`src/rtl/elevator_pkg.sv`:
```
// rtl/elevator_pkg.sv - shared floor types, dispatcher states and one-hot floor helpers
package elevator_pkg;

  typedef logic [3:0] floor_t;

  localparam floor_t FLOOR_NONE = 4'b1111;

  typedef enum logic [1:0] {IDLE, SELECT, TRAVEL, DOOR} disp_state_t;

  function automatic logic is_onehot(input floor_t f);
    return (f != '0) && ((f & (f - 4'd1)) == '0);
  endfunction

  // Lowest pending floor strictly above cur; 0 when there is none.
  function automatic floor_t nearest_above(input floor_t pending, input floor_t cur);
    floor_t res;
    logic   seen;
    res  = '0;
    seen = 1'b0;
    for (int i = 0; i < 4; i++) begin
      if (seen && pending[i] && (res == '0)) res = floor_t'(1) << i;
      if (cur[i]) seen = 1'b1;
    end
    return res;
  endfunction

  function automatic floor_t nearest_below(input floor_t pending, input floor_t cur);
    floor_t res;
    logic   seen;
    res  = '0;
    seen = 1'b0;
    for (int i = 3; i >= 0; i--) begin
      if (seen && pending[i] && (res == '0)) res = floor_t'(1) << i;
      if (cur[i]) seen = 1'b1;
    end
    return res;
  endfunction

endpackage

```
`src/rtl/dispatch_target_picker.sv`:
```
// rtl/dispatch_target_picker.sv - sweep-policy choice of the next destination floor
module dispatch_target_picker
  import elevator_pkg::*;
(
  input  floor_t pending,
  input  floor_t cState,
  input  logic   dir_up,
  output floor_t next_des,
  output logic   next_dir,
  output logic   found
);

  floor_t above;
  floor_t below;

  assign above = nearest_above(pending, cState);
  assign below = nearest_below(pending, cState);

  // Keep sweeping in the current direction; reverse only when nothing lies ahead.
  always_comb begin
    next_des = FLOOR_NONE;
    next_dir = dir_up;
    found    = 1'b0;
    if (dir_up) begin
      if (above != '0) begin
        next_des = above;
        next_dir = 1'b1;
        found    = 1'b1;
      end else if (below != '0) begin
        next_des = below;
        next_dir = 1'b0;
        found    = 1'b1;
      end
    end else begin
      if (below != '0) begin
        next_des = below;
        next_dir = 1'b0;
        found    = 1'b1;
      end else if (above != '0) begin
        next_des = above;
        next_dir = 1'b1;
        found    = 1'b1;
      end
    end
  end

endmodule

```
`src/rtl/elevator_dispatch_queue.sv`:
```
// rtl/elevator_dispatch_queue.sv - per-cab call queue, sweep dispatcher and door dwell
module elevator_dispatch_queue
  import elevator_pkg::*;
#(
  parameter int DOOR_TICKS = 4
) (
  input  logic       clk,
  input  logic       reset,
  input  logic       tick_2s,
  input  logic       req_valid,
  input  logic [3:0] req_floor,
  input  logic [3:0] cState,
  input  logic       moving,
  output logic       go,
  output logic       en,
  output logic [3:0] des,
  output logic [3:0] pending,
  output logic       dir_up,
  output logic       door_open,
  output logic       arrived,
  output logic       req_err,
  output logic       fault
);

  localparam int DW = $clog2(DOOR_TICKS + 1);

  disp_state_t state_q, state_d;
  floor_t      pending_q, pending_d, des_q, des_d;
  logic        go_q, go_d, en_q, en_d, dir_up_q, dir_up_d, door_q, door_d;
  logic        arrived_q, arrived_d, req_err_q, req_err_d, fault_q, fault_d;
  logic [DW-1:0] dwell_q, dwell_d;

  logic   req_ok, cur_req, retarget;
  floor_t pending_set, pick_des;
  logic   pick_dir, pick_found;

  // Arrival is judged from cState alone; the motion flag is informational.
  logic unused_moving;
  assign unused_moving = moving;

  assign req_ok      = req_valid && is_onehot(req_floor);
  assign cur_req     = req_ok && (req_floor == cState);
  assign pending_set = pending_q | (req_ok ? req_floor : '0);

  dispatch_target_picker u_picker (
    .pending  (pending_set),
    .cState   (cState),
    .dir_up   (dir_up_q),
    .next_des (pick_des),
    .next_dir (pick_dir),
    .found    (pick_found)
  );

  assign retarget = pick_found && (pick_dir == dir_up_q) &&
                    (dir_up_q ? (pick_des < des_q) : (pick_des > des_q));

  always_comb begin
    state_d   = state_q;
    pending_d = pending_set;
    des_d     = des_q;
    dir_up_d  = dir_up_q;
    dwell_d   = dwell_q;
    arrived_d = 1'b0;
    req_err_d = req_valid && !is_onehot(req_floor);
    fault_d   = fault_q || !is_onehot(cState);
    if (fault_d) begin
      state_d = IDLE;
      dwell_d = '0;
    end else begin
      case (state_q)
        IDLE: begin
          if (cur_req) begin
            pending_d = pending_set & ~cState;
            state_d   = DOOR;
            dwell_d   = '0;
          end else if (pending_set != '0) begin
            state_d = SELECT;
          end
        end
        SELECT: begin
          if ((pending_set & cState) != '0) begin
            pending_d = pending_set & ~cState;
            state_d   = DOOR;
            dwell_d   = '0;
          end else if (pick_found) begin
            des_d    = pick_des;
            dir_up_d = pick_dir;
            state_d  = TRAVEL;
          end else begin
            state_d = IDLE;
          end
        end
        TRAVEL: begin
          if (cState == des_q) begin
            pending_d = pending_set & ~des_q;
            arrived_d = 1'b1;
            state_d   = DOOR;
            dwell_d   = '0;
          end else if (!tick_2s && retarget) begin
            // The driver samples des on tick clocks, so retargets wait for a quiet clock.
            des_d = pick_des;
          end
        end
        DOOR: begin
          if (cur_req) begin
            pending_d = pending_set & ~cState;
            dwell_d   = '0;
          end else if (tick_2s) begin
            if (dwell_q == DW'(DOOR_TICKS - 1)) begin
              dwell_d = '0;
              state_d = (pending_set != '0) ? SELECT : IDLE;
            end else begin
              dwell_d = dwell_q + DW'(1);
            end
          end
        end
        default: state_d = IDLE;
      endcase
    end
    go_d   = (state_d == TRAVEL);
    door_d = (state_d == DOOR);
    en_d   = !door_d && !fault_d;
    if (state_d != TRAVEL) des_d = FLOOR_NONE;
  end

  always_ff @(posedge clk) begin
    if (reset) begin
      state_q   <= IDLE;
      pending_q <= '0;
      go_q      <= 1'b0;
      en_q      <= 1'b1;
      des_q     <= FLOOR_NONE;
      dir_up_q  <= 1'b1;
      door_q    <= 1'b0;
      arrived_q <= 1'b0;
      req_err_q <= 1'b0;
      fault_q   <= 1'b0;
      dwell_q   <= '0;
    end else begin
      state_q   <= state_d;
      pending_q <= pending_d;
      go_q      <= go_d;
      en_q      <= en_d;
      des_q     <= des_d;
      dir_up_q  <= dir_up_d;
      door_q    <= door_d;
      arrived_q <= arrived_d;
      req_err_q <= req_err_d;
      fault_q   <= fault_d;
      dwell_q   <= dwell_d;
    end
  end

  assign go        = go_q;
  assign en        = en_q;
  assign des       = des_q;
  assign pending   = pending_q;
  assign dir_up    = dir_up_q;
  assign door_open = door_q;
  assign arrived   = arrived_q;
  assign req_err   = req_err_q;
  assign fault     = fault_q;

endmodule

```
`config.mk`:
```
export PLATFORM = ihp-sg13g2
export DESIGN_NAME = elevator_dispatch_queue
export DESIGN_NICKNAME = d
export VERILOG_FILES = /design/src/rtl/elevator_pkg.sv /design/src/rtl/dispatch_target_picker.sv /design/src/rtl/elevator_dispatch_queue.sv
export SDC_FILE = /design/constraint.sdc
export NUM_CORES = 1
export LEC_CHECK = 0
export BUFFER_PORTS_ARGS = -buffer_cell sg13g2_buf_2
export CORE_ASPECT_RATIO = 1.4
export CORE_MARGIN = 20
export CORE_UTILIZATION = 40
export CTS_BUF_LIST = sg13g2_buf_4 sg13g2_buf_8 sg13g2_buf_16
export CTS_CLUSTER_DIAMETER = 120
export DETAILED_ROUTE_END_ITERATION = 10
export GPL_TIMING_DRIVEN = 0
export PLACE_DENSITY = 0.64
export SETUP_SLACK_MARGIN = 0.2
export SYNTH_ARGS = -nofsm -noshare
export SYNTH_HDL_FRONTEND = slang
export SYNTH_SLANG_ARGS = --single-unit
```
`constraint.sdc`:
```
create_clock -name clk -period 5.4 [get_ports clk]
set_input_delay 0.27 -clock clk [delete_from_list [all_inputs] [get_ports clk]]
set_output_delay 0.27 -clock clk [all_outputs]
set_load 0.03 [all_outputs]
```
Word-level counts from Yosys, hierarchy flattened

Index checks and enable logic that the tools add are counted.

$add $sub $neg: 3
$mul: 0
Divide/modulo/power cells: 0
$lt $le $gt $ge: 2
Equal/unequal tests: 18
Shift operators: 0
Mux-type cells: 57
Bitwise gates (word level): 11
Reduce and logical (&&, ||, !) cells: 46

Operator list:

| operator            | count |
|---|---|
| $mux 4              | 16 |
| $mux 3              | 9 |
| $logic_not 4->1     | 6 |
| $reduce_bool 4->1   | 6 |
| $and 4x4->4         | 5 |
| $mux 2              | 10 |
| $logic_and 1x1->1   | 19 |
| $mux 1              | 18 |
| $ne 2x2->1 const B  | 8 |
| $pmux 3 s4          | 1 |
| $pmux 4 s3          | 1 |
| $eq 2x2->1 const B  | 4 |
| $eq 4x4->1          | 2 |
| $not 4->4           | 2 |
| $pmux 2 s4          | 1 |
| $pmux 4 s2          | 1 |
| $reduce_and 4->1    | 2 |
| $sub 4x1->4 const B | 2 |
| $reduce_and 6->1    | 1 |
| $reduce_or 2->1     | 3 |
| $logic_not 1->1     | 5 |
| $gt 4x4->1          | 1 |
| $lt 4x4->1          | 1 |
| $or 4x4->4          | 1 |
| other kinds (10)    | 12 |

Bits in registers: 20
Bits in latches: 0
RAM bits: 0
Bits in read-only memories: 0
Output and inout port bits: 15
Word-level logic and storage cells: 148
Memories kept: 0

Longest topological paths before layout

Gate-level depths: netlist of run 1.

Word-level depth: 26
Depth in mapped cells: 12
Mapped depth without buffers: 10

Hierarchy

Synthesis of run 1 repeated with hierarchy kept, for this count alone.

Cells, all modules: 236
Area total of the unflattened synthesis: 3,126.0 µm²

By module, submodules not included:

| module                  | times used | cells an instance | area an instance (µm²) | seq. area each (µm²) |
|---|---|---|---|---|
| elevator_dispatch_queue | 1          | 187               | 2,634.4                | 979.8 |
| dispatch_target_picker  | 1          | 49                | 491.6                  | 0.0 |

Worst setup path after synthesis of run 1

OpenSTA, ideal clock, no wires.

Kind: input to register
Start: in req_floor[0]
End: reg des_q[1] (netlist: des[1])
Arrival: 1,853 ps
Path slack: 3,414 ps
Stages on the path: 11
Buffers on the path: 1
Path through: nor2b_2 > and3_1 > o21ai_1 > a221oi_1 > buf_2 > a21oi_2 > a221oi_1 > mux2_2 > a221oi_1 > or3_1 > nand4_1

Cells in the longest elaborated chain, start to end: 25
Elaborated cells on any way between the ends: 77
Those cells by class: add/sub: 1; order compare: 2; eq/ne: 6; mux: 37; bitwise: 3; reduce/logical: 28

RTL lines:

| item                                                                        | RTL line                                                     | source |
|---|---|---|
| start, declared                                                             | elevator_dispatch_queue.sv:11                                | `input logic [3:0] req_floor,` |
| $sub 4x1->4                                                                 | elevator_pkg.sv:11                                           | `return (f != '0) && ((f & (f - 4'd1)) == '0);` |
| $and 4x4->4                                                                 | elevator_pkg.sv:11                                           |  |
| $logic_not 4->1                                                             | elevator_pkg.sv:11                                           |  |
| $logic_and 1x1->1                                                           | elevator_pkg.sv:11                                           |  |
| $logic_and 1x1->1                                                           | elevator_dispatch_queue.sv:41                                | `assign req_ok = req_valid && is_onehot(req_floor);` |
| $mux 4                                                                      | elevator_dispatch_queue.sv:43                                | `assign pending_set = pending_q \| (req_ok ? req_floor : '0);` |
| $or 4x4->4                                                                  | elevator_dispatch_queue.sv:43                                |  |
| $logic_and 1x1->1, on equally long branches                                 | elevator_pkg.sv:21, elevator_pkg.sv:33                       |  |
| (+9 left out)                                                               | --                                                           |  |
| $mux 4 (tied with other cells)                                              | dispatch_target_picker.sv:35                                 | `if (below != '0) begin` |
| $mux 4 / $mux 1 (equally long branches)                                     | dispatch_target_picker.sv:24                                 | `if (dir_up) begin` |
| $gt 4x4->1 (tied with other cells)                                          | elevator_dispatch_queue.sv:55                                | `(dir_up_q ? (pick_des < des_q) : (pick_des > des_q));` |
| $mux 1 (tied with other cells)                                              | elevator_dispatch_queue.sv:55                                |  |
| $logic_and 1x1->1 / $pmux 2 s4 (equally long branches)                      | elevator_dispatch_queue.sv:54, elevator_dispatch_queue.sv:70 |  |
| $logic_and 1x1->1 / $mux 2 (equally long branches)                          | elevator_dispatch_queue.sv:99, elevator_dispatch_queue.sv:66 |  |
| $ne 2x2->1, on equally long branches                                        | --                                                           |  |
| $reduce_and 6->1 (no source line) / $reduce_or 2->1 (equally long branches) | --                                                           |  |
| end signal, assigned                                                        | elevator_dispatch_queue.sv:144                               | `des_q <= des_d;` |
| end, declared                                                               | elevator_dispatch_queue.sv:28                                | `floor_t pending_q, pending_d, des_q, des_d;` |

Parallel ways exist; a longest one is shown, timed or not. The select of a mux whose other input is x is not followed.
A chain may end at the register's enable or synchronous reset.

Worst setup path after layout of run 1

Start: in req_valid
End: reg des_q[1] (netlist: des[1])

Cells in the longest elaborated chain, start to end: 21
Elaborated cells on any way between the ends: 71
Those cells by class: order compare: 2; eq/ne: 5; mux: 37; bitwise: 2; reduce/logical: 25

RTL lines:

| item                                                                        | RTL line                                                     | source |
|---|---|---|
| start, declared                                                             | elevator_dispatch_queue.sv:10                                | `input logic req_valid,` |
| $logic_and 1x1->1 (*)                                                       | elevator_dispatch_queue.sv:41                                |  |
| $mux 4                                                                      | elevator_dispatch_queue.sv:43                                |  |
| $or 4x4->4                                                                  | elevator_dispatch_queue.sv:43                                |  |
| $logic_and 1x1->1, on equally long branches                                 | elevator_pkg.sv:21, elevator_pkg.sv:33                       |  |
| $mux 2 / $mux 3 (equally long branches)                                     | elevator_pkg.sv:21, elevator_pkg.sv:33                       |  |
| $logic_not 4->1, on equally long branches                                   | elevator_pkg.sv:21, elevator_pkg.sv:33                       |  |
| $logic_and 1x1->1, on equally long branches                                 | elevator_pkg.sv:21, elevator_pkg.sv:33                       |  |
| $mux 4 / $mux 3 (equally long branches)                                     | elevator_pkg.sv:21, elevator_pkg.sv:33                       |  |
| (+5 left out)                                                               | --                                                           |  |
| $mux 4 (tied with other cells)                                              | dispatch_target_picker.sv:35                                 |  |
| $mux 4 / $mux 1 (equally long branches)                                     | dispatch_target_picker.sv:24                                 |  |
| $gt 4x4->1 (tied with other cells)                                          | elevator_dispatch_queue.sv:55                                |  |
| $mux 1 (tied with other cells)                                              | elevator_dispatch_queue.sv:55                                |  |
| $logic_and 1x1->1 / $pmux 2 s4 (equally long branches)                      | elevator_dispatch_queue.sv:54, elevator_dispatch_queue.sv:70 |  |
| $logic_and 1x1->1 / $mux 2 (equally long branches)                          | elevator_dispatch_queue.sv:99, elevator_dispatch_queue.sv:66 |  |
| $ne 2x2->1, on equally long branches                                        | --                                                           |  |
| $reduce_and 6->1 (no source line) / $reduce_or 2->1 (equally long branches) | --                                                           |  |

Every way passes the cells marked *; elsewhere a longest branch is shown, timed or not. The select of a mux whose other input is x is not followed.

==> impl_metrics.tcl, run 1 <==
set metrics [dict create \
    dp_hpwl_mm 5.98 \
    setup_viol 0 \
    die_area_um2 16700 \
    ff2ff_path_depth 11 \
    clock.fmax_ghz 0.410 \
    placed_area_um2 3570 \
    synth.most_common_cell "nand2_1" \
    synth_seq_area_share_pct 31.0 \
    route.detailed.drc 0 \
    crit_type "input pin to register" \
    cts.path.max_buffers 2 \
    crit_buf_inv 5 \
    core_um2 7640 \
    rows 27 \
    cts_tree "done" \
    clkTransAtPathRegs_ns 0.04 \
    cp-end-kind "register" \
    final_antenna_net_count 0 \
    crit_cells 14 \
    post_cts_resized 0 \
    drv_slew 0 \
    ios 28 \
    yosys.area.top_type_share_pct 31.0 \
    synthTopCellsByCount "25 x nand2_1, 23 x o21ai_1, 20 x dfrbpq_1" \
    crit_family "compound AO/OA/AOI/OAI gates" \
    cts_hold_repair.buffers 0 \
    crit_path_max_incr_delay_ns 0.34 \
    yosysTopAreaCell "dfrbpq_1" \
    num_tap_cells 0 \
    wire_per_inst_um 23.9 \
    holdPathStages 1 \
    hold_viol_final 0 \
    p_leak_nw 258 \
    die_y_um 145 \
    die_x_um 115 \
    area_growth_pct 15.4 \
    n_fill_cell 499 \
    antenna_cells 0 \
    htree_levels 2 \
    worstPathRequired_ns 5.45 \
    port_buffers 24 \
    min_path_type "register to register" \
    cts_setup_buffers 0 \
    synth.distinct_cells 36 \
    grt-ovfl-total 0 \
    synth_area_um2 3160 \
    syn_avg_cell_area_um2 12.8 \
    seq_area_um2 980 \
    finalWorstPathRequiredPeriod_ns 2.44 \
    grt_pass1_vias 1862 \
    dr.pass1.iters 4 \
    drt_iter0_drc 192 \
    clock_latency_ns 0.18 \
    fin_nets 317 \
    peakVddDrop_mv 0.635 \
    clock-sinks 20 \
    detailroute.via_count 1957 \
    rsz0062_at_grt "no" \
    finalCritPeriodShare_pct 45.1 \
    initial_core_util_pct 41.3 \
    cp_max_fo 8 \
    grt_pass1_wl_mm 11.5 \
    crit_slowest_cell "a221oi_1" \
    finClkSkew_ns 0.00262 \
    synth_seq_cells 20 \
    crit_chain "buf_2 -> buf_2 -> buf_1 -> nand3_1 -> and4_2 -> a221oi_1 -> buf_2 -> buf_1 -> a21oi_2 -> a221oi_1 -> mux2_2 -> a221oi_1 -> or3_1 -> nand4_1" \
    yosysWarnings 1 \
    grt_start_max_net_pins 9 \
    yosys-top-cells-area "dfrbpq_1 31%, o21ai_1 6.6%, nand2_1 5.7%, a21oi_1 4.6%, nor2_1 3.9%" \
    drt-vias-per-instance 6.48 \
    gp_routability_congestion 0.479 \
    maxCapViolCount 0 \
    multi_input_area_um2 2020 \
    drt-total-wl_mm 7.21 \
    ctsRootBufferMaster "buf_4" \
    cts_buffers 5 \
    max_slew_margin_pct 86.3 \
    powerDensity_nw_per_um2 86.0 \
    fin_area_um2 3650 \
    drive_gt1_share_pct 13.9 \
    critPathLaunchType "input pin" \
    status "completed" \
    drv_fanout 0 \
    setup_tns_ns 0 \
    grt.total_usage_pct 6.08 \
    antenna_found_initial 0 \
    arrival_ns 2.49 \
    syn_inst 246 \
    synth_flop_cell "dfrbpq_1" \
    max_slew.worst_pin.slew_ns 0.343 \
]
## layer usage
metal / routed length, um / vias to the layer above / GRT usage [%]
Metal5: 18 / - / 0
Metal2: 3850 / 895 / 16.7
Metal4: 494 / 4 / 0.0826
Metal3: 2840 / 71 / 8.33
Metal1: - / 987 / -
## registers in the layout, indices dropped and copies added, names as in the netlist
name       cells
go             1
arrived        1
des            4
fault          1
dwell_q        3
pending        4
en             1
state_q        2
dir_up         1
door_open      1
req_err        1
## stage by stage
step / hold WS [ns] / utilization, % / setup WS [ns] / cells / total power (W)
after floorplan: 0.260 / - / 3.41 / 265 / 0.000234
after global placement: 0.271 / 46.0 / 2.91 / 289 / 0.000249
after detailed placement: 0.284 / 46.7 / 2.80 / 297 / 0.000250
after CTS: 0.295 / 47.7 / 3.00 / 302 / 0.000317
after global routing: 0.291 / 47.7 / 2.83 / 302 / 0.000328
final: 0.296 / 47.7 / 2.96 / 302 / 0.000313
## cell usage in the layout (no fill, tap or decap), types with 8 or more instances in the layout
cell / instances
tiehi: 20
o21ai_1: 23
dfrbpq_1: 20
a221oi_1: 8
buf_2: 26
nor3_1: 13
nor2_1: 17
inv_1: 17
a21o_1: 8
nor2b_1: 9
buf_1: 14
nand2_1: 25
and2_1: 8
a21oi_1: 16
nand3_1: 13
## cell families after synthesis
family	synth area share, %
multiplexers	1.21
XOR/XNOR	5.05
other	0.230
buffers and inverters	4.88
flip-flops	31.0
AO/OA/AOI/OAI	21.0
AND/OR/NAND/NOR	36.6
## worst register-to-register path, stage by stage (launching register included)
cell and delay (ns):
dfrbpq_1 0.26, nor2_1 0.11, and4_2 0.13, a221oi_1 0.09, buf_2 0.12, buf_1 0.16, a21oi_2 0.10, a221oi_1 0.34
mux2_2 0.26, a221oi_1 0.25, or3_1 0.14, nand4_1 0.10
## power breakdown
part	internal (W)	total, W	switching, W
Clock	0.0000340	0.0000651	0.0000309
Combinational	0.0000185	0.0000503	0.0000318
Sequential	0.000197	0.000198	0.000000851
Total	0.000250	0.000313	0.0000635
## area by class of cell
type	count	share of cell area, %
Buffer	8	1.69
Timing Repair Buffer	32	7.57
Tie cell	20	3.98
Sequential cell	20	26.9
Multi-Input combinational cell	200	55.4
Inverter	17	2.54
Clock buffer	5	1.99
## worst paths after layout
kind | slack, ns | start | endpoint
max reg2reg | 3.21 | pending[1] | des[1]
min | 0.30 | dwell_q[2] | dwell_q[2]
min reg2reg | 0.30 | dwell_q[2] | dwell_q[2]
max | 2.96 | req_valid | des[1]
Note: power is estimated with default switching activity, not from simulation.
==> inputs of run 2 (changes only) <==
Settings changed: PLACE_DENSITY 0.64 to 0.66.
Clock period 5.4 ns to 2 ns, I/O delays scaled along.
==> impl_metrics.tcl, run 2 (synthesized netlist as in run 1, its figures left out) <==
set metrics [dict create \
    layout.cells.most_common "buf_1" \
    drv_slew 0 \
    min_path_type "input pin to register" \
    core_um2 7640 \
    maxCapViolCount 0 \
    powerDensity_nw_per_um2 214 \
    p_total_w 0.000900 \
    antenna_cells 0 \
    cp_max_fo 4 \
    clock.fmax_ghz 0.518 \
    ios 28 \
    grt_start_max_net_pins 9 \
    cts_tree "done" \
    arrival_ns 1.98 \
    wire_per_inst_um 23.2 \
    crit_type "input pin to register" \
    initial_core_util_pct 41.3 \
    dr.pass1.iters 4 \
    drv_fanout 0 \
    dp_cells 297 \
    cts.path.max_buffers 2 \
    dp_hpwl_mm 5.92 \
    seq_area_um2 987 \
    ctsRootBufferMaster "buf_4" \
    cts_hold_repair.buffers 0 \
    grt_pass1_vias 1956 \
    finalCritPeriodShare_pct 96.5 \
    clock-sinks 20 \
    setup_viol 0 \
    finalWorstPathRequiredPeriod_ns 1.93 \
    p_leak_nw 234 \
    port_buffers 24 \
    area_growth_pct 32.8 \
    die_y_um 145 \
    cp-end-kind "register" \
    drt_iter0_drc 217 \
    die_area_um2 16700 \
    antenna_found_initial 0 \
    cts_buffers 5 \
    n_fill_cell 471 \
    max_slew.worst_pin.slew_ns 0.349 \
    die_x_um 115 \
    grt.total_usage_pct 6.60 \
    route.detailed.drc 0 \
    fin_nets 364 \
    grt-ovfl-total 0 \
    max_slew_margin_pct 86.1 \
    drt-vias-per-instance 6.21 \
    drt-total-wl_mm 8.16 \
    finClkSkew_ns 0.00793 \
    status "completed" \
    mostFrequentLayoutCells "50 x buf_1, 28 x buf_2, 25 x nand2_1" \
    peakVddDrop_mv 6.34 \
    clkTransAtPathRegs_ns 0.04 \
    grt_pass1_wl_mm 12.3 \
    gp_routability_congestion 0.471 \
    multi_input_area_um2 2060 \
    drive_gt1_share_pct 19.3 \
    detailroute.via_count 2186 \
    critPathLaunchType "input pin" \
    htree_levels 2 \
    stdcell_count 352 \
    final_antenna_net_count 0 \
    rows 27 \
    hold_viol_final 0 \
    clock_latency_ns 0.19 \
    worstPathRequired_ns 2.05 \
    num_tap_cells 0 \
    rsz0062_at_grt "yes" \
]
-- run 2: changes by cell type in the layout (fill, tap and decap cells not counted), moves of 4 or more --
cell | before | now
buf_1 | 14 | 50
buf_4 | 5 | 9
buf_8 | 0 | 4
dfrbpq_1 | 20 | 16
dfrbpq_2 | 0 | 4
-- run 2: cell type report --
| class | instances | area share (%) |
|---|---|---|
| Clock buffer | 5 | 1.73 |
| Timing Repair Buffer | 79 | 17.6 |
| Tie cell | 20 | 3.46 |
| Inverter | 17 | 2.38 |
| Multi-Input combinational cell | 200 | 49.1 |
| Sequential cell | 20 | 23.5 |
| Buffer | 8 | 1.82 |
| Clock inverter | 3 | 0.389 |
-- run 2: per-layer routing --
metal | global-route usage, % | vias to the layer above | routed length (um)
Metal5 | 0 | - | 0
Metal4 | 0.826 | 0 | 939
Metal3 | 8.44 | 121 | 2940
Metal2 | 18.1 | 981 | 4280
Metal1 | - | 1084 | -
-- run 2: final timing paths --
| kind | startpoint | endpoint | slack, ns | depth (start not counted) |
|---|---|---|---|---|
| min | reset | req_err | 0.12 | 2 |
| min reg2reg | dwell_q[2] | dwell_q[2] | 0.29 | 1 |
| max | req_floor[0] | des[1] | 0.07 | 16 |
| max reg2reg | pending[2] | des[0] | 0.13 | 14 |
-- run 2: where the power goes --
part	switching, W	internal (W)
combinational	0.0000973	0.0000744
sequential	0.00000225	0.000532
clock	0.0000968	0.0000966
-- run 2: timing repair --
item | 4_1_cts | 5_1_grt
gates resized for setup | 23 | 10
cloned | 0 | 0
setup endpoints to repair | 4 | 4
pin swaps | 14 | 18
setup buffers | 40 | 7
-- run 2: critical path: stages --
cell and delay, ns:
buf_16 0.05, nor2b_2 0.13, buf_1 0.10, nand3_1 0.11
buf_1 0.10, buf_1 0.07, buf_1 0.08, nand2_1 0.05
o21ai_1 0.09, a21o_1 0.14, buf_1 0.09, a221oi_1 0.18
nand3_1 0.15, a221oi_1 0.26, or3_1 0.16, nand4_1 0.11
-- run 2: per-stage QoR --
step	instance area, um^2	util (%)	setup WS [ns]	hold WS [ns]	setup TNS (ns)
final	4190	54.9	0.0709	0.121	0
after global routing	4190	54.9	-0.0599	0.118	-0.191
after CTS	4090	53.5	0.162	0.115	0
after detailed placement	3580	46.8	-0.459	0.273	-1.62
after global placement	3520	46.1	-0.314	0.271	-1.08
after floorplan	3300	-	0.198	0.156	0
